<file path="src/rtl/mem_arbiter.sv">
// rtl/mem_arbiter.sv - Round-robin icache/dcache arbiter for a single memory port with timeout abort.
// Optional MEM_ARB_PERF_EN adds grant and stall counters (perf_igrant, perf_dgrant, perf_stall).
module mem_arbiter #(
    parameter int TIMEOUT_CYCLES = 255,
    parameter bit IPRIO_DEFAULT  = 1'b1
) (
    input  logic        CLK,
    input  logic        resetn,
    input  logic        i_req,
    input  logic [19:0] i_addr,
    output logic        i_valid,
    output logic [31:0] i_rdata,
    input  logic        d_req,
    input  logic        d_we,
    input  logic [19:0] d_addr,
    input  logic [31:0] d_wdata,
    input  logic [3:0]  d_wmask,
    output logic        d_valid,
    output logic [31:0] d_rdata,
    output logic        bus_err,
    output logic        mem_en,
    output logic        mem_we,
    output logic [17:0] mem_addr,
    output logic [31:0] mem_wdata,
    output logic [3:0]  mem_wmask,
    input  logic [31:0] mem_rdata,
    input  logic        mem_ready
`ifdef MEM_ARB_PERF_EN
    ,
    output logic [31:0] perf_igrant,
    output logic [31:0] perf_dgrant,
    output logic [31:0] perf_stall
`endif
);

    typedef enum logic [1:0] {
        IDLE   = 2'd0,
        I_BUSY = 2'd1,
        D_BUSY = 2'd2
    } state_t;

    localparam logic [31:0] NOP_INSN     = 32'h00000013;
    localparam logic [7:0]  TIMEOUT_LAST = 8'(TIMEOUT_CYCLES - 1);

    state_t      state_q;
    logic        last_grant_q;
    logic [7:0]  tmo_cnt_q;
    logic        i_valid_q, d_valid_q, bus_err_q;
    logic [31:0] i_rdata_q, d_rdata_q;
    logic        mem_en_q, mem_we_q;
    logic [17:0] mem_addr_q;
    logic [31:0] mem_wdata_q;
    logic [3:0]  mem_wmask_q;

    logic can_grant, grant_i, grant_d, finish;
    logic unused_addr_lsbs;

    assign unused_addr_lsbs = ^{i_addr[1:0], d_addr[1:0]};

    // The valid cycle blocks grants: requesters still hold req while they see valid.
    always_comb begin
        can_grant = (state_q == IDLE) && !i_valid_q && !d_valid_q;
        grant_i   = can_grant && i_req && (!d_req || !last_grant_q);
        grant_d   = can_grant && d_req && !grant_i;
        finish    = (state_q != IDLE) && (mem_ready || (tmo_cnt_q == TIMEOUT_LAST));
    end

    always_ff @(posedge CLK) begin
        if (!resetn) begin
            state_q      <= IDLE;
            last_grant_q <= ~IPRIO_DEFAULT;
            tmo_cnt_q    <= 8'd0;
            i_valid_q    <= 1'b0;
            d_valid_q    <= 1'b0;
            bus_err_q    <= 1'b0;
            i_rdata_q    <= 32'd0;
            d_rdata_q    <= 32'd0;
            mem_en_q     <= 1'b0;
            mem_we_q     <= 1'b0;
            mem_addr_q   <= 18'd0;
            mem_wdata_q  <= 32'd0;
            mem_wmask_q  <= 4'd0;
        end else begin
            i_valid_q <= 1'b0;
            d_valid_q <= 1'b0;
            bus_err_q <= 1'b0;
            if (grant_i || grant_d) begin
                state_q      <= grant_i ? I_BUSY : D_BUSY;
                last_grant_q <= grant_i;
                tmo_cnt_q    <= 8'd0;
                mem_en_q     <= 1'b1;
                mem_we_q     <= grant_d && d_we;
                mem_addr_q   <= grant_i ? i_addr[19:2] : d_addr[19:2];
                mem_wdata_q  <= grant_d ? d_wdata : 32'd0;
                mem_wmask_q  <= (grant_d && d_we) ? d_wmask : 4'd0;
            end else if (finish) begin
                // mem_ready wins over a simultaneous timeout
                state_q   <= IDLE;
                tmo_cnt_q <= 8'd0;
                mem_en_q  <= 1'b0;
                mem_we_q  <= 1'b0;
                bus_err_q <= !mem_ready;
                if (state_q == I_BUSY) begin
                    i_valid_q <= 1'b1;
                    i_rdata_q <= mem_ready ? mem_rdata : NOP_INSN;
                end else begin
                    d_valid_q <= 1'b1;
                    if (!mem_we_q) begin
                        d_rdata_q <= mem_ready ? mem_rdata : NOP_INSN;
                    end
                end
            end else if (state_q != IDLE) begin
                tmo_cnt_q <= tmo_cnt_q + 8'd1;
            end
        end
    end

    assign i_valid   = i_valid_q;
    assign i_rdata   = i_rdata_q;
    assign d_valid   = d_valid_q;
    assign d_rdata   = d_rdata_q;
    assign bus_err   = bus_err_q;
    assign mem_en    = mem_en_q;
    assign mem_we    = mem_we_q;
    assign mem_addr  = mem_addr_q;
    assign mem_wdata = mem_wdata_q;
    assign mem_wmask = mem_wmask_q;

`ifdef MEM_ARB_PERF_EN
    logic [31:0] perf_igrant_q, perf_dgrant_q, perf_stall_q;
    logic        i_stall, d_stall;

    // A requester is stalled when neither granted, busy for it, nor receiving its valid.
    always_comb begin
        i_stall = i_req && !grant_i && (state_q != I_BUSY) && !i_valid_q;
        d_stall = d_req && !grant_d && (state_q != D_BUSY) && !d_valid_q;
    end

    always_ff @(posedge CLK) begin
        if (!resetn) begin
            perf_igrant_q <= 32'd0;
            perf_dgrant_q <= 32'd0;
            perf_stall_q  <= 32'd0;
        end else begin
            perf_igrant_q <= perf_igrant_q + {31'd0, grant_i};
            perf_dgrant_q <= perf_dgrant_q + {31'd0, grant_d};
            perf_stall_q  <= perf_stall_q + {31'd0, i_stall} + {31'd0, d_stall};
        end
    end

    assign perf_igrant = perf_igrant_q;
    assign perf_dgrant = perf_dgrant_q;
    assign perf_stall  = perf_stall_q;
`endif

endmodule

</file>
<file path="config.mk">
export PLATFORM = ihp-sg13g2
export DESIGN_NAME = mem_arbiter
export DESIGN_NICKNAME = d
export VERILOG_FILES = /design/src/rtl/mem_arbiter.sv
export SDC_FILE = /design/constraint.sdc
export NUM_CORES = 1
export LEC_CHECK = 0
export ABC_AREA = 1
export BUFFER_PORTS_ARGS = -buffer_cell sg13g2_buf_2
export CAP_MARGIN = 0
export CORE_MARGIN = 30
export CORE_UTILIZATION = 51
export DETAILED_ROUTE_END_ITERATION = 7
export PLACE_DENSITY = 0.82
export SYNTH_ARGS = -nofsm -noshare
export SYNTH_HDL_FRONTEND = slang
export SYNTH_SLANG_ARGS = --single-unit
</file>
<file path="constraint.sdc">
create_clock -name CLK -period 1.3 [get_ports CLK]
set_clock_uncertainty 0.05 [all_clocks]
set_input_delay 0.13 -clock CLK [delete_from_list [all_inputs] [get_ports CLK]]
set_output_delay 0.13 -clock CLK [all_outputs]
set_load 0.05 [all_outputs]
</file>
==> results.ini, run 1 <==
[outcome]
status = complete, but fails checks
violations = max-fanout violations

[detailed_routing]
drt-vias-per-instance = 5.65
drc_errors = 0
wl_um = 37400
antenna_left = 0
first_pass_iters = 5
drt_iter0_markers = 630
vias = 7009
wl_per_cell_um = 30.1

[clock_network]
cts_tree = built
clock_latency_ns = 0.37
cts_buffers = 49
cts-root-buf = buf_8
h-tree-depth = 5
cts_num_sinks = 134
cts_max_path_buffers = 3
path_clk_slew_ns = 0.03

[worst_setup_path]
critPathArrivalTime_ns = 1.43
r2r-start = state_q[0]$_SDFFE_PN0P_
startpoint_type = flop
path_class = reg -> reg
cp-end-kind = flop
r2r-end = mem_wdata[21]$_SDFFE_PN0P_
r2r_slack_ns = 0.04
critPathMaxFanout = 7
crit_required_ns = 1.48
ff2ff_path_depth = 7

[floorplanning]
rows = 39
io-pin-count = 237
die_area_um2 = 43800
die_h_um = 209
core_area_um2 = 21900
start_util = 0.518
taps = 0
fp.dieW_um = 209

[sta]
fmax_mhz = 795
drv_slew = 0
drv_fanout = 1
period_share = 0.968
slew_headroom = 0.921
setup_slack_ns = 0.0422
hold_viol_final = 0
finalSetupViolCount = 0
min_period_ns = 1.26
worst_pin_slew_ns = 0.199

[placed_design]
placed_area_um2 = 14500
preCtsSetupSlack_ns = 0.0491
gp_congestion = 0.599
port_buffers = 232
post-dp-hpwl_um = 24100

[yosys]
yosys.area_share.simple = 0.246
synth_cell_types = 27
yosysSeqAreaShare = 0.577
synth-xor-area-share = 0.00255
syn_avg_cell_area_um2 = 16.8
synthMuxAreaShare = 0
syn_area_um2 = 11400
synth_comb_area_leader = simple AND/OR/NAND/NOR gates
ys_ff_latch = 134
synth_compound_area_frac = 0.106
yosys_warnings = 1
postSynthCellCount = 678

[min_path]
min_to = i_rdata[7]$_SDFFE_PN0P_
hold_class = in -> reg
hold_start = mem_rdata[7]
hold_depth = 4

[global_routing]
grt_pass1_vias = 6703
antenna_found_initial = 0
grt_use_total = 0.110
grt_max_degree = 17
grt_pass1_wl_um = 53200
overflow = 0

[pwr]
power_density_nw_per_um2 = 752
peakVddDrop_mv = 15.4
p_leak_nw = 436

[finish]
n_fill_cell = 749
syn_to_final_growth_pct = 57.0
antenna_cells = 0
drive_gt1_frac = 0.279
stdcell_area_um2 = 17900
final_nets = 1351

[flow_run]
maxCapViolations = 0

## per-stage QoR
stage	setup TNS (ns)	util	std cells	total power [mW]	hold slack, ns
final	0	0.814	1241	13.4	0.0262
after global routing	-0.0350	0.814	1241	13.8	0.0135
after CTS	0	0.807	1232	13.2	0.00629
after detailed placement	0	0.661	1074	7.89	0.233
after global placement	0	0.661	1074	7.86	0.230
after floorplan	0	-	811	7.34	0.194
## how the worst max path moves through the flow
stage | slack, ns | startpoint | endpoint
2_1_floorplan | 0.22 | i_valid$_SDFF_PP0_ | mem_wdata[12]$_SDFFE_PN0P_
3_3_place_gp | 0.1 | tmo_cnt_q[5]$_SDFFE_PP0P_ | d_rdata[23]$_SDFFE_PN0P_
3_5_place_dp | 0.05 | mem_ready | tmo_cnt_q[2]$_SDFFE_PP0P_
4_1_cts | 0.02 | tmo_cnt_q[2]$_SDFFE_PP0P_ | d_rdata[23]$_SDFFE_PN0P_
5_1_grt | -0.02 | state_q[0]$_SDFFE_PN0P_ | mem_addr[0]$_SDFFE_PN0P_
6_report | 0.04 | state_q[0]$_SDFFE_PN0P_ | mem_wdata[21]$_SDFFE_PN0P_
## power by group
part | total, mW | switching (mW) | internal [mW]
clock network | 5.22 | 1.57 | 3.66
registers | 6.12 | 0.124 | 6.00
logic | 2.08 | 1.33 | 0.751
total | 13.4 | 3.03 | 10.4
## state kept, by name, indices dropped and copies added (netlist names)
| signal | flops |
|---|---|
| d_valid | 1 |
| mem_we | 1 |
| mem_wdata | 32 |
| last_grant_q | 1 |
| mem_wmask | 4 |
| mem_en | 1 |
| state_q | 2 |
| tmo_cnt_q | 8 |
| mem_addr | 18 |
| d_rdata | 32 |
| i_rdata | 32 |
| bus_err | 1 |
| i_valid | 1 |
## final cells by class
type	count	area, um^2	area share
clock buffers	49	1500	0.0842
clock inverters	6	32.7	0.00183
inverters	25	143	0.00803
multi-input cells	464	4050	0.227
flip-flops and latches	134	6560	0.368
tie cells	134	973	0.0545
repair buffers	429	4590	0.257
## cells in the final DEF, fill, tap and decap left out, drive strengths merged
cell type and n:
nand4 28, nor3 13, a22oi 32, dlygate4sd3 104, xor2 1, xnor2 1
dfrbpq 134, buf 374, inv 31, nor2 99, o21ai 36, and2 1
nor2b 10, nand2 130, tiehi 134, nand2b 47, nand3 8, a21oi 58
## cell usage after synthesis (all sizes together)
| library cell | count | area, um^2 |
|---|---|---|
| dfrbpq | 134 | 6560 |
| nand2 | 130 | 969 |
| nor2 | 99 | 802 |
| a21oi | 58 | 532 |
| buf | 54 | 622 |
| nand2b | 47 | 426 |
| o21ai | 36 | 327 |
| a22oi | 32 | 347 |
| nand4 | 28 | 305 |
| inv | 25 | 143 |
| nor3 | 13 | 125 |
| nor2b | 10 | 90.7 |
| nand3 | 8 | 72.6 |
| and2 | 1 | 9.07 |
| tiehi | 1 | 7.26 |
| xnor2 | 1 | 14.5 |
| xor2 | 1 | 14.5 |
## worst max-delay path: stages, from the launching register on
cell and delay (ns):
dfrbpq_1 0.20, nor2_2 0.12, nand2_2 0.12, nor2_2 0.08, and2_2 0.17, buf_2 0.14, a22oi_1 0.11, nor2_1 0.12
## metal layers
| layer | vias to the layer above | track usage | wire, um |
|---|---|---|---|
| Metal4 | 2 | 0.0136 | 3060 |
| Metal2 | 3267 | 0.293 | 19800 |
| Metal5 | - | 0 | 46 |
| Metal3 | 400 | 0.150 | 14500 |
| Metal1 | 3340 | - | - |
## kinds of logic (layout without fill, tap and decap cells)
logic type,after synthesis,in the layout
other cells,1,134
buf+inv,79,509
compound gates,126,126
xor+xnor,2,2
simple gates,336,336
flops,134,134
## what timing repair did
action                                  in CTS  in global routing
setup buffers                                0                  8
hold endpoints to repair                    93                  1
endpoints found under the setup margin       0                 80
gates resized for setup                      0                 24
hold buffers                               103                  1
(Power assumes the default switching activity.)
==> run 2: changes to the inputs <==
Settings changed: CORE_UTILIZATION 51 to 45, PLACE_DENSITY 0.82 to 0.73.
==> results.ini, run 2 (synthesized netlist as in run 1, its figures left out) <==
[outcome]
status = complete, but fails checks
violations = max-fanout violations

[sta]
setup_tns_ns = 0
fin_hold_ws_ns = 0.0357
slew_headroom = 0.929
drv_slew = 0
period_share = 0.932
finalSetupViolCount = 0
fmax_mhz = 825
hold_viol_final = 0
min_period_ns = 1.21
drv_fanout = 1
setup_slack_ns = 0.0881
worst_pin_slew_ns = 0.179

[flow_run]
maxCapViolations = 0

[placed_design]
placed_area_um2 = 14600
preCtsSetupSlack_ns = 0.0779
gp_congestion = 0.597
post-dp-hpwl_um = 24300
port_buffers = 232

[finish]
layout_common_cells = buf_2, dfrbpq_1, tiehi
seqCellArea_um2 = 6560
drive_gt1_frac = 0.278
multi_input_area_um2 = 4040
final_nets = 1360
antenna_cells = 0
stdcell_area_um2 = 18000
syn_to_final_growth_pct = 58.4
n_fill_cell = 1042
layout.cells.most_common = buf_2

[floorplanning]
core_area_um2 = 24500
rows = 41
io-pin-count = 237
taps = 0
fp.dieW_um = 219
die_h_um = 219
die_area_um2 = 48000
start_util = 0.463

[detailed_routing]
drt_iter0_markers = 363
wl_per_cell_um = 27.6
wl_um = 34500
vias = 6630
drt-vias-per-instance = 5.30
first_pass_iters = 4
drc_errors = 0
antenna_left = 0

[pwr]
peakVddDrop_mv = 31.5
p_leak_nw = 571
power_density_nw_per_um2 = 742
finalPower_mw = 13.4

[clock_network]
path_clk_slew_ns = 0.02
clock_latency_ns = 0.37
h-tree-depth = 5
cts_buffers = 49
cts_max_path_buffers = 3
cts-root-buf = buf_8
cts_tree = built
cts_num_sinks = 134

[worst_setup_path]
crit_path_max_incr_delay_ns = 0.19
critPathMaxFanout = 8
path_delay_family = simple AND/OR/NAND/NOR gates
critPathArrivalTime_ns = 1.40
crit_chain = nor2_2 -> nand2_2 -> nor2_1 -> buf_8 -> buf_2 -> nand2b_1 -> o21ai_1 -> a21oi_1
path_class = reg -> reg
path_buf_inv = 2
crit_slowest_cell = dfrbpq_1
cp-end-kind = flop
startpoint_type = flop
crit_required_ns = 1.49

[global_routing]
grt_max_degree = 17
grt_use_total = 0.0943
antenna_found_initial = 0
grt_pass1_vias = 6662
grt_pass1_wl_um = 50000
overflow = 0

[min_path]
hold_class = in -> reg

-- run 2: cell count changes in the layout (fill, tap and decap cells not counted), sizes merged --
cell         delta
buf             +6
dlygate4sd3     +3
-- run 2: repair_timing --
| action | 4_1_cts | 5_1_grt |
|---|---|---|
| gates resized for setup | 0 | 11 |
| endpoints found under the hold margin | 96 | 0 |
| setup buffers | 0 | 7 |
| hold buffers | 107 | 0 |
| endpoints found under the setup margin | 0 | 48 |
-- run 2: layout make-up --
class,count,share of cell area
Timing Repair Buffer,438,0.264
Multi-Input combinational cell,464,0.224
Clock buffer,49,0.0835
Sequential cell,134,0.364
Inverter,25,0.00796
Clock inverter,6,0.00181
Tie cell,134,0.0540
-- run 2: through the flow --
stage                     instances  utilization
after floorplan                 811            -
after global placement         1081        0.596
after detailed placement       1081        0.596
after CTS                      1243        0.729
after global routing           1250        0.734
final                          1250        0.734
-- run 2: routing by layer --
layer / wire length, um / track usage / part of all wire
Metal2: 17600 / 0.232 / 0.51
Metal3: 15100 / 0.150 / 0.44
Metal4: 1690 / 0.00499 / 0.049
Metal5: 0 / 0 / 0
-- run 2: worst register-to-register path, stage delays in order (launching register included) --
cell and delay, ns:
dfrbpq_1 0.19, nor2_2 0.11, nand2_2 0.11, nor2_1 0.13, buf_8 0.12, buf_2 0.12
nand2b_1 0.10, o21ai_1 0.07, a21oi_1 0.08
-- run 2: report_power, final --
| group | internal (mW) | switching (mW) |
|---|---|---|
| combinational | 0.768 | 1.30 |
| sequential | 6.00 | 0.111 |
| clock | 3.66 | 1.53 |
-- run 2: final timing paths --
path,start,end,slack (ns),cells past startpoint
worst max-delay path,state_q[0]$_SDFFE_PN0P_,mem_addr[12]$_SDFFE_PN0P_,0.09,8
worst min-delay path,mem_ready,i_rdata[22]$_SDFFE_PN0P_,0.04,4
worst max register to register,state_q[0]$_SDFFE_PN0P_,mem_addr[12]$_SDFFE_PN0P_,0.09,8
worst min register to register,d_rdata[1]$_SDFFE_PN0P_,d_rdata[1]$_SDFFE_PN0P_,0.24,2
